$ cat config.mk
export PLATFORM = ihp-sg13g2
export DESIGN_NAME = uart_tx_serializer
export DESIGN_NICKNAME = d
export VERILOG_FILES = /design/src/rtl/uart_tx_serializer.sv
export SDC_FILE = /design/constraint.sdc
export NUM_CORES = 1
export LEC_CHECK = 0
export ABC_AREA = 1
export BUFFER_PORTS_ARGS = -buffer_cell sg13g2_buf_2
export CAP_MARGIN = 15
export CELL_PAD_IN_SITES_DETAIL_PLACEMENT = 1
export CELL_PAD_IN_SITES_GLOBAL_PLACEMENT = 2
export CORE_MARGIN = 22
export CORE_UTILIZATION = 35
export CTS_CLUSTER_DIAMETER = 100
export CTS_CLUSTER_SIZE = 8
export DETAILED_ROUTE_END_ITERATION = 16
export PLACE_DENSITY = 0.76
export SLEW_MARGIN = 20
export SYNTH_ARGS = -nofsm -noshare
export SYNTH_HDL_FRONTEND = slang
export SYNTH_SLANG_ARGS = --single-unit
$ cat constraint.sdc
create_clock -name clk -period 1.37 [get_ports clk]
set_input_delay 0.3425 -clock clk [delete_from_list [all_inputs] [get_ports clk]]
set_output_delay 0.3425 -clock clk [all_outputs]
set_load 0.1 [all_outputs]
$ cat src/rtl/uart_tx_serializer.sv
// uart_tx_serializer: byte-to-serial UART transmitter with start/finish handshake
module uart_tx_serializer #(
  parameter int CLKS_PER_BIT = 5208,
  parameter int PARITY       = 0,
  parameter int STOP_BITS    = 1
) (
  input  logic       clk,
  input  logic       reset,
  input  logic [7:0] out_data,
  input  logic       out_start,
  output logic       out_finish,
  output logic       tx
);
  typedef enum logic [2:0] {IDLE, START, DATA, PAR, STOP} state_t;
  localparam logic [15:0] LAST = 16'(CLKS_PER_BIT - 1);
  state_t      state_q;
  logic [2:0]  bit_q;
  logic [15:0] baud_q;
  logic [7:0]  shift_q;
  logic        par_q, start_q, tx_q, finish_q;
  logic        req, wrap;
  assign req        = out_start & ~start_q;
  assign wrap       = baud_q == LAST;
  assign tx         = tx_q;
  assign out_finish = finish_q;
  // frame sequencer: tx and out_finish change on the edge that enters each bit
  always_ff @(posedge clk) begin
    if (reset) begin
      state_q  <= IDLE;
      bit_q    <= '0;
      baud_q   <= '0;
      shift_q  <= '0;
      par_q    <= 1'b0;
      start_q  <= 1'b0;
      tx_q     <= 1'b1;
      finish_q <= 1'b1;
    end else begin
      start_q <= out_start;
      baud_q  <= (state_q == IDLE || wrap) ? '0 : baud_q + 16'd1;
      case (state_q)
        IDLE: if (req) begin
          shift_q  <= out_data;
          par_q    <= (PARITY == 2) ^ (^out_data);
          state_q  <= START;
          tx_q     <= 1'b0;
          finish_q <= 1'b0;
        end
        START: if (wrap) begin
          state_q <= DATA;
          bit_q   <= '0;
          tx_q    <= shift_q[0];
        end
        DATA: if (wrap) begin
          shift_q <= shift_q >> 1;
          if (bit_q == 3'd7) begin
            bit_q   <= '0;
            state_q <= (PARITY != 0) ? PAR : STOP;
            tx_q    <= (PARITY != 0) ? par_q : 1'b1;
          end else begin
            bit_q <= bit_q + 3'd1;
            tx_q  <= shift_q[1];
          end
        end
        PAR: if (wrap) begin
          state_q <= STOP;
          bit_q   <= '0;
          tx_q    <= 1'b1;
        end
        STOP: if (wrap) begin
          if (bit_q == 3'(STOP_BITS - 1)) begin
            state_q  <= IDLE;
            finish_q <= 1'b1;
          end else begin
            bit_q <= bit_q + 3'd1;
          end
        end
        default: state_q <= IDLE;
      endcase
    end
  end
endmodule

==> results by stage, run 1 <==
STA:
- Setup repair after global routing could not meet its margin everywhere.
- The max-slew headroom at the worst pin is between 90% and 100%.
- The worst path uses about 95% of the clock period.
- The slew of the pin with the lowest slew margin is about 0.21 ns.
- The number of max-fanout violations in the final report came to 0.
- For this run, the top clock speed supported by timing is 767 MHz.
- The final count of negative-setup-slack endpoints is 0.
- Between clock sinks in the finished design, the worst skew comes to about 0.0048 ns.
- The number of pins with negative max-slew slack in the final report is 0.
- The number of hold violations in the final report is 0.
- Setup total negative slack on the finished layout was measured at 0 ns.
- The clock period could shrink to approximately 1.3 ns.

Layout:
- The finished cells cover between 0.003 and 0.004 mm2.
- The repair_antennas step left the layout with diodes totalling 0.
- After the last flow step, the layout net total stands at slightly below 300.
- The post-route netlist has between 15 and 20% of its cells at a drive strength greater than 1.
- From synthesis to final layout, the design area changed by 23.6%.

Yosys:
- The gate count after technology mapping is 206.
- The most used flip-flop cell after synthesis is sg13g2_dfrbpq_1.
- The share of synthesized area in the top cell type comes to 53.3%.
- The distinct cell type count of the synthesized netlist is 21.
- Sequential cells were found to cover 53.3% of the synthesized design area.
- In this run, synthesis produced a sequential element count of 33.
- Each instance of the synthesized netlist takes up on average around 15 um2.
- The synthesized area is slightly above 0.003 mm2.
- Yosys attributes the largest share of cell area to sg13g2_dfrbpq_1 (53%), sg13g2_nor2_1 (8.1%), sg13g2_a21oi_1 (7.5%), sg13g2_inv_1 (5.6%), sg13g2_nor3_1 (5.1%).
- Ranked by instance count, the synthesized netlist is headed by sg13g2_nor2_1 (34), sg13g2_dfrbpq_1 (33), sg13g2_inv_1 (31).
- In the post-synthesis netlist, the cell with the most instances is sg13g2_nor2_1.
- The count of synthesis-stage warnings from yosys is 1.
- The biggest area contributor in the post-synthesis netlist is sg13g2_dfrbpq_1.

Global route:
- The first-pass GRT wire length is 8700 um.
- Global routing used 4.10% of the available tracks across all layers.
- The largest net degree at the start of global routing is 9.
- The via count of the first global-routing pass came to 1592.
- The number of antenna violations at the first check in global routing came to 0.
- For this run the aggregate overflow at the end of global routing stands at 0.

Route:
- The detailed router finished its first iteration with 41 violations.
- The first TritonRoute pass finished after 4 iterations.
- The detailed-route vias per instance is approximately 5.
- The via total after detailed routing is approximately 1400.
- The count of nets left with antenna violations once routing finished came out at 0.
- The final routed wirelength across all metal layers is slightly above 5000 um.
- The wire length per cell is approximately 18 um.
- The DRC violation count after routing is 0.

Worst setup path:
- The critical path arrival is 1.41 ns.
- Data on the critical path is required at its endpoint by about 1.5 ns.
- The sort of element at the end of the critical path is a flop.
- The capturing point of the worst reg2reg path is baud_q[15].
- The worst reg-to-reg setup slack is between 0.06 and 0.07 ns.
- In this run the critical register-to-register path is launched from baud_q[1].
- The worst setup path is launched from a flop.
- For the worst flop-to-flop path, the logic depth is 9.
- The critical path startpoint is baud_q[1].
- Along the worst path, the maximum fanout reaches 4.
- In this run the worst setup path terminates at baud_q[15].
- The type of the setup path with the least slack is reg -> reg.

CTS:
- The clock tree root buffer cell is sg13g2_buf_4.
- The worst-case clock buffer depth is 2.
- The later-pin clock latency in the skew report is about 0.23 ns.
- After clock tree synthesis, the clock-pin slew on the worst setup and hold paths is around 0.040 ns.
- The number of buffers created by CTS is 9.
- Buffers inserted to repair hold after CTS numbered 0.
- The CTS tree is done.
- The tree built by TritonCTS fans out to 33 sinks.
- In this run the number of H-tree levels came out at 3.

Power and ir drop:
- The standby leakage power is roughly 0.28 uW.
- The largest vdd supply drop is roughly 9.7 mV.
- The cell area power density is between 700 and 800 mW/mm2.

Die:
- Across the placement rows, the number of tap cells is 0.
- The floorplan has 24 rows.
- The I/O pin total is 13.
- The core outline area is around 0.0084 mm2.
- The initial core utilization is between 30% and 40%.
- The die area is 0.0188 mm2.
- The floorplan step set the die width to approximately 140 um.
- The height of the die is 137 um.

Placement:
- The global placement routability congestion is approximately 0.49.
- The wire-length estimate of the detail-placed layout is ~3900 um.
- The count of port buffers added during placement is 12.
- After detailed placement, the total cell area comes to between 0.003 and 0.004 mm2.

Status:
- The run finished with clean final reports.

Job:
- The max-cap violation count is 0.

Worst hold path:
- In this run the worst hold path is classified as in -> reg.
cell type report:
class / count / area [um2]
Timing Repair Buffer: 36 / 325
Tie cell: 33 / 240
Clock inverter: 7 / 38.1
Clock buffer: 9 / 131
Inverter: 32 / 183
Multi-Input combinational cell: 136 / 1210
Fill cell: 625 / 4650
Sequential cell: 33 / 1620
what timing repair did:
action	CTS	global route
pin swaps	5	7
resized for setup	1	14
gates cloned	0	0
endpoints found under the setup margin	3	31
setup buffers	4	5
worst min path at each step:
stage / startpoint / to / slack, ns / cells past startpoint
2_1_floorplan: baud_q[0] / baud_q[0] / 0.26 / 1
3_3_place_gp: baud_q[0] / baud_q[0] / 0.27 / 1
3_5_place_dp: baud_q[0] / baud_q[0] / 0.27 / 1
4_1_cts: out_start / start_q / 0.26 / 3
5_1_grt: out_start / start_q / 0.25 / 3
6_report: out_start / start_q / 0.27 / 3
cell families (layout without fill, tap and decap cells):
group	Yosys count	count (layout)	share of synthesized area, %
and+or+nand+nor	95	95	26.8
AOI/OAI and AO/OA	41	41	12.4
buffers and inverters	36	84	7.29
other	1	33	0.239
DFF	33	33	53.3
sequential cells by signal, summed over array words and instances, names as in the netlist:
signal,flops
start_q,1
out_finish,1
tx,1
state_q,3
bit_q,3
shift_q,8
baud_q,16
critical path, stage by stage (launching register included):
cell and delay [ns]:
sg13g2_dfrbpq_2 0.19, sg13g2_nand2_2 0.07, sg13g2_nor3_2 0.09, sg13g2_nand4_1 0.17, sg13g2_nor3_2 0.12, sg13g2_nand4_1 0.18
sg13g2_nor3_2 0.16, sg13g2_nand2_2 0.08, sg13g2_nand2b_2 0.03, sg13g2_nor2b_2 0.09
per-layer routing:
layer | up-vias | GRT usage (%) | routed length [um]
Metal4 | 0 | 0 | 36
Metal1 | 819 | - | -
Metal5 | - | 0 | 0
Metal2 | 606 | 9.75 | 2640
Metal3 | 8 | 6.99 | 2440
through the flow:
stage | total power (uW) | util (%) | setup slack, ns | std cells | hold slack [ns]
after detailed placement | 2180 | 41.3 | -0.0447 | 262 | 0.275
final | 2740 | 44.6 | 0.0663 | 286 | 0.271
after floorplan | 2010 | - | 0.0937 | 238 | 0.258
after global routing | 2890 | 44.6 | -0.0735 | 286 | 0.254
after global placement | 2180 | 41.3 | 0.00991 | 262 | 0.269
after CTS | 2710 | 43.6 | -0.00360 | 281 | 0.260
layout by cell type, fill, tap and decap left out, drive strengths merged:
| cell | n |
|---|---|
| a21oi | 25 |
| a221oi | 1 |
| and2 | 1 |
| buf | 45 |
| dfrbpq | 33 |
| inv | 39 |
| nand2 | 19 |
| nand2b | 1 |
| nand3 | 5 |
| nand4 | 3 |
| nor2 | 34 |
| nor2b | 10 |
| nor3 | 20 |
| nor4 | 2 |
| o21ai | 15 |
| tiehi | 33 |
power breakdown:
| group | internal, uW | total (uW) | switching (uW) |
|---|---|---|---|
| sequential | 1510 | 1560 | 54.3 |
| clock | 256 | 513 | 257 |
| combinational | 257 | 663 | 406 |
| total | 2020 | 2740 | 717 |
Note: power is estimated with default switching activity, not from simulation.
==> run 2: changes to the inputs <==
==> constraint.sdc (replaced) <==
create_clock -name clk -period 1.1 [get_ports clk]
set_input_delay 0.275 -clock clk [delete_from_list [all_inputs] [get_ports clk]]
set_output_delay 0.275 -clock clk [all_outputs]
set_load 0.1 [all_outputs]
==> run 2 against run 1 <==
  * Non-clock buffer count up 46
  * The run now ends with setup timing unresolved
  * Largest power group unchanged
  * Wire length up 16%
  * Design area up 16%
==> results by stage, run 2 (synthesis gave the netlist of run 1 again) <==
CTS:
- In this run, post-CTS hold repair placed 0 buffers.
- The number of clock buffers added by TritonCTS is 9.
- After clock tree synthesis, the clock-pin slew on the worst setup and hold paths is roughly 0.04 ns.
- The clock tree root buffer cell is sg13g2_buf_4.
- The H-tree was split into 3 levels.
- The worst-case clock buffer depth is 2.
- The later-pin clock latency in the skew report is ~0.23 ns.
- TritonCTS built the clock tree.
- CTS saw 33 sinks.

Layout:
- The number of nets in the final layout is approximately 340.
- In the layout the commonest cells are sg13g2_buf_1 (51), sg13g2_tiehi (33), sg13g2_inv_1 (32), sg13g2_dfrbpq_1 (31), sg13g2_nor2_1 (27).
- The leading cell type in the layout, fill and taps excluded is sg13g2_buf_1.
- The number of fill cells is 630.
- Of the cells placed in the final design, the portion with a size suffix greater than 1 is between 20% and 30%.
- Ranked by flip-flop count, first place goes to baud_q.
- The antenna diode count is 0.
- Compared with the post-synthesis result, the final layout area differs by 43.3%.
- The largest registers in the layout are baud_q: 16 flops, shift_q: 8 flops.
- The flip-flop count of the largest register after layout is 16.
- Once layout is complete, the utilization of the core stands at about half.

Worst setup path:
- The maximum fanout along the worst path is 3.
- The startpoint kind of the worst setup timing path is a flop.
- The critical path startpoint is baud_q[1].
- Data on the critical path arrives at its endpoint at roughly 1.5 ns.
- The beginning of the worst register-to-register path is baud_q[1].
- At the worst endpoint, the required time is between 1 and 1.5 ns.
- The sort of element at the end of the critical path is a flop.
- The type of the setup path with the least slack is reg -> reg.

Route:
- The detailed-route vias per instance is between 4 and 5.
- The first-iteration detailed-routing DRC count is slightly above 40.
- The via total after detailed routing is about 1600.
- The wire length per cell is 17.9 um.
- For this run, the detailed router's first-pass iteration total came to 4.
- The DRC violation count after routing is 0.
- The final layout contains routed wiring with a total length of between 5000 and 6000 um.
- The detail route stage leaves a number of antenna-violating nets equal to 0.

Power and ir drop:
- Combinational logic burns a little under a third of the power.
- Registers are responsible for between 50% and 60% of the overall power.
- The largest vdd supply drop is between 6 and 7 mV.
- The internal power is approximately 2700 uW.
- The analysis attributes to net switching a power of between 1000 and 1500 uW.
- The share of total power in the clock network is approximately 17%.
- For this design the static power due to leakage is about 0.24 uW.
- Net switching is roughly 28% of the power.
- Power spread over the standard cell area amounts to roughly 850 mW/mm2.

Die:
- After floorplanning, the core was divided into 24 placement rows.
- The floorplan step defined a core boundary enclosing ~0.0084 mm2.
- The flow inserted 0 tap cells.
- The I/O pin total is 13.
- The die covers about 0.019 mm2.
- The horizontal die dimension is 137 um.
- The height of the die is between 100 and 150 um.
- The initial core utilization is about 36%.

Worst hold path:
- The path class of the tightest hold or removal check is in -> reg.
- In this run the most critical hold path is launched from reset.

Job:
- The max-cap violation count is 0.

STA:
- The number of pins with negative max-slew slack in the final report is 0.
- The final period demand of the worst path is 1.36 ns.
- Setup slack on the critical path of the routed design comes to -0.262 ns.
- The clock skew after layout is roughly 0.0055 ns.
- Setup violations remaining at the end of the flow were counted as 32.
- Setup repair after global routing could not meet its margin everywhere.
- The period utilization is 124%.
- The slew of the pin with the lowest slew margin is 0.214 ns.
- The number of max-fanout violations in the final report is 0.
- Adding up every negative setup slack in the final design gives -5.97 ns.
- The maximum clock frequency is 734 MHz.
- The max-slew headroom at the worst pin is slightly above 90%.
- The number of hold violations in the final report came to 0.

Placement:
- Routability-driven placement finished with a final weighted congestion of just under 0.5.
- The HPWL after detailed placement is approximately 4200 um.
- The count of port buffers added during placement is 12.
- The worst slack at placement is -0.275 ns.

Global route:
- The via count of the first global-routing pass is about 1700.
- The number of antenna violations at the first check in global routing is 0.
- The total routing resource utilization after global routing is between 4 and 5%.
- The sum of overflow across all layers after global routing is 0.
- Entering global routing, the biggest net connects 9 pins.
- The first global-routing pass estimated 9390 um of wire.

Status:
- The checks that failed: setup timing.
- The run finished, with violations left.
## run 2: area by class of cell
cell class / count / area, um2 / share of cell area (%)
Sequential cell: 33 / 1620 / 37.2
Multi-Input combinational cell: 136 / 1400 / 32.2
Timing Repair Buffer: 82 / 729 / 16.8
Tie cell: 33 / 240 / 5.50
Inverter: 32 / 194 / 4.46
Clock buffer: 9 / 131 / 3.00
Clock inverter: 7 / 38.1 / 0.876
## run 2: power groups by stage
stage / registers (uW) / logic (uW) / clock network (uW)
floorplan: 2050 / 484 / 0
global placement: 1960 / 841 / 0
detailed placement: 1960 / 852 / 0
CTS: 1940 / 979 / 664
global route: 1960 / 1220 / 711
finish: 1940 / 1110 / 638
## run 2: timing repair
action	4_1_cts	5_1_grt
gates resized for setup	16	38
setup endpoints to repair	32	32
pin swaps	2	11
setup buffers	12	9
## run 2: final timing paths
kind / end / slack [ns] / depth (start not counted)
worst max-delay path: state_q[0] / -0.26 / 13
worst min register to register: bit_q[2] / 0.32 / 2
worst min-delay path: state_q[0] / 0.23 / 2
worst max register to register: state_q[0] / -0.26 / 13
## run 2: layer usage
layer	vias to the layer above	GRT usage [%]	wire [um]
Metal4	0	0	18
Metal1	915	-	-
Metal2	673	10.9	3360
Metal5	-	0	0
Metal3	8	7.01	2560
## run 2: critical path, stage by stage (launching register included)
cell and delay (ns):
sg13g2_dfrbpq_2 0.20, sg13g2_nand2_2 0.07, sg13g2_buf_2 0.09, sg13g2_nor2_2 0.06, sg13g2_inv_2 0.04, sg13g2_nor2_2 0.05, sg13g2_nand4_1 0.08, sg13g2_buf_2 0.11
sg13g2_buf_2 0.08, sg13g2_a221oi_1 0.17, sg13g2_nand2_2 0.11, sg13g2_inv_2 0.06, sg13g2_nand2_2 0.04, sg13g2_a21oi_1 0.07
## run 2: stage by stage
| step | hold slack [ns] | total power (uW) | cell area, um2 | std cells |
|---|---|---|---|---|
| floorplan | 0.245 | 2530 | 3290 | 238 |
| detailed placement | 0.304 | 2810 | 3780 | 299 |
| global placement | 0.299 | 2800 | 3780 | 299 |
| CTS | 0.220 | 3580 | 4120 | 325 |
| global route | 0.226 | 3880 | 4350 | 332 |
| finish | 0.228 | 3690 | 4350 | 332 |
==> run 3: changes to the inputs <==
--- a/config.mk
+++ b/config.mk
@@ -16,6 +16,7 @@
 export CTS_CLUSTER_SIZE = 8
 export DETAILED_ROUTE_END_ITERATION = 16
 export PLACE_DENSITY = 0.76
+export REMOVE_ABC_BUFFERS = 1
 export SLEW_MARGIN = 20
 export SYNTH_ARGS = -nofsm -noshare
 export SYNTH_HDL_FRONTEND = slang
==> run 3 against run 2 <==
  * First-iteration DRC count increased by 20%
  * Worst setup slack got worse by 0.015 ns
  * Critical path depth decreased by 1
  * Flip-flop and latch count unchanged
  * Via count decreased by 2.0%
  * Combinational power decreased by 13%
  * The run still ends with setup timing unresolved
==> results by stage, run 3 (synthesis gave the netlist of run 1 again) <==
Die:
- The tapcell count is 0.
- For this configuration, the core starts out at a cell density of 36.1%.
- The die area is between 0.015 and 0.02 mm2.
- The height of the die is ~140 um.
- The core region is 0.00840 mm2.
- In this run the core area contains 24 standard-cell rows.
- Pin placement for this block handled 13 I/O pins.
- From left edge to right edge, the die measures 137 um.

Layout:
- The largest registers in the layout are baud_q: 16 flops, shift_q: 8 flops.
- The fraction of layout cells with a size suffix above 1 is between 20% and 30%.
- Compared with the post-synthesis result, the final layout area differs by 38.4%.
- Leaving out fill and tap cells, the most frequent cells in the layout are sg13g2_buf_1 (56), sg13g2_tiehi (33), sg13g2_inv_1 (31), sg13g2_dfrbpq_1 (31), sg13g2_nor2_1 (29).
- Cells fill roughly half of the core in the end.
- The library cell used most frequently in the layout, excluding fill and tap cells, is sg13g2_buf_1.
- The register with the most flip-flops in the layout has 16 of them.
- The repair_antennas step left the layout with diodes totalling 0.
- Fill cells in the final layout number 620.
- Ranked by flip-flop count, first place goes to baud_q.
- The net count of the finished layout is 339.

CTS:
- The H-tree level count is 3.
- For the worst-skew pair, the clock arrives at the later sink with an insertion delay of 0.22 ns.
- The clock tree root buffer cell is sg13g2_buf_4.
- The clock passes through at most 2 buffers.
- The number of sinks on the clock net is 33.
- The number of buffers created by CTS is 9.
- The number of hold buffers added after CTS was 0.
- TritonCTS built the clock tree.
- The register clock-pin slew on the reported worst setup and hold paths is roughly 0.04 ns.

STA:
- The slew of the pin with the lowest slew margin is between 0.2 and 0.25 ns.
- The max-slew headroom at the worst pin is about nine tenths.
- On the final layout, the worst clock skew is around 0.0027 ns.
- After layout, the worst path uses 125% of the clock period.
- The number of max-fanout violations in the final report is 0.
- The setup TNS after final layout is -5.66 ns.
- Static timing analysis puts the maximum clock frequency at 726 MHz.
- The final count of negative-setup-slack endpoints is 32.
- Setup repair after global routing could not meet its margin everywhere.
- In the post-route analysis, the smallest setup slack over all paths is -0.278 ns.
- The number of pins with negative max-slew slack in the final report came to 0.
- The number of hold violations in the final report is 0.
- The final period demand of the worst path is 1.38 ns.

Status:
- The checks that failed: setup timing.
- The run finished, with violations left.

Route:
- The wire length per cell is ~17 um.
- The routed layout has around 1600 vias.
- The final routed wirelength across all metal layers is ~5700 um.
- The DRC violation count after routing is 0.
- The number of routed nets with antenna violations is 0.
- The detailed-route vias per instance is ~4.7.
- The first-iteration detailed-routing DRC count is around 50.
- The first TritonRoute pass finished after 3 iterations.

Worst setup path:
- The critical path required time is approximately 1.2 ns.
- The signal on the critical path passes through nand2_2 -> buf_2 -> nor3_2 -> nand4_1 -> buf_2 -> nor3_2 -> nand4_1 -> buf_1 -> buf_2 -> nor2_2 -> nor2_1 -> nor3_1.
- The startpoint kind of the worst setup timing path is a flop.
- The critical path contains buffers and inverters numbering 4 combined.
- The cell type with the highest occurrence count on the critical path is sg13g2_buf_2.
- Grouping stages by cell kind, the critical path spends the most delay in simple AND/OR/NAND/NOR gates.
- The sort of element at the end of the critical path is a flop.
- Of all nets on the critical path, the largest fanout is 2.
- The logic depth of the worst register-to-register path is 12.
- Counting buffers and inverters, the worst setup path is 12 cells deep.
- The delay of the slowest cell on the worst path is approximately 0.20 ns.
- The critical path arrival is ~1.5 ns.
- The type of the setup path with the least slack is reg -> reg.
- The slowest library cell on the worst path is sg13g2_dfrbpq_2.

Global route:
- The via count of the first global-routing pass was about 1800.
- The total overflow left after global routing is 0.
- The number of antenna violations at the first check in global routing is 0.
- The first global-routing pass estimated between 9000 and 10000 um of wire.
- In the global route stage, overall resource usage came out at under 10%.
- The largest net degree at the start of global routing is 9.

Job:
- The max-cap violation count is 0.

Placement:
- The global placement routability congestion is just under 0.5.
- The HPWL after detailed placement is approximately 4200 um.
- At the placement stage, the worst setup path has a slack of -0.264 ns.
- The count of port buffers added during placement is 12.

Worst hold path:
- The type of the worst min-delay path is in -> reg.
- The cell count of the worst hold path is 3.

Power and ir drop:
- The post-route total power is roughly 3500 uW.
- The largest vdd supply drop is 4.52 mV.
- Summed over all cells, the static leakage comes to between 0.2 and 0.25 uW.
- The cell area power density is ~840 mW/mm2.
## run 3: cell count changes in the layout (fill, tap and decap cells not counted), moves of 3 or more
cell / change
sg13g2_nor3_1: +12
sg13g2_nor3_2: -12
sg13g2_buf_1: +5
sg13g2_a21oi_1: +3
sg13g2_a21oi_2: -3
## run 3: worst paths after layout
kind / from / end / slack, ns
setup / recovery: baud_q[1] / baud_q[13] / -0.28
hold / removal: out_data[7] / shift_q[7] / 0.24
setup reg to reg: baud_q[1] / baud_q[13] / -0.28
hold reg to reg: bit_q[2] / bit_q[2] / 0.31
## run 3: timing repair
item	CTS	global route
setup buffers	16	7
gates resized for setup	25	9
cloned	0	0
pin swaps	4	4
endpoints found under the setup margin	32	32
## run 3: stage by stage
stage | instances | area [um2] | hold slack (ns)
floorplan | 234 | 3220 | 0.258
global placement | 300 | 3770 | 0.300
detailed placement | 300 | 3770 | 0.303
CTS | 329 | 4130 | 0.245
global route | 333 | 4200 | 0.253
finish | 333 | 4200 | 0.245
## run 3: where the power goes
| part | switching [uW] | internal (uW) |
|---|---|---|
| logic | 572 | 390 |
| clock network | 314 | 319 |
| registers | 62.4 | 1880 |
## run 3: final cells by class
cell class | instances | area, um2 | share of cell area (%)
flip-flops and latches | 33 | 1620 | 38.6
multi-input cells | 136 | 1270 | 30.2
repair buffers | 83 | 709 | 16.9
tie cells | 33 | 240 | 5.70
inverters | 32 | 192 | 4.58
clock buffers | 9 | 131 | 3.11
clock inverters | 7 | 38.1 | 0.907
## run 3: worst min-delay path: stages
cell	delay (ns)
sg13g2_buf_2	0.06
sg13g2_a21oi_1	0.07
sg13g2_nor3_1	0.03
## run 3: metal layers
metal / GRT usage (%) / vias to the layer above / wire (um)
Metal5: 0 / - / 0
Metal4: 0 / 0 / 9
Metal3: 6.97 / 2 / 2460
Metal2: 11.5 / 645 / 3210
Metal1: - / 917 / -
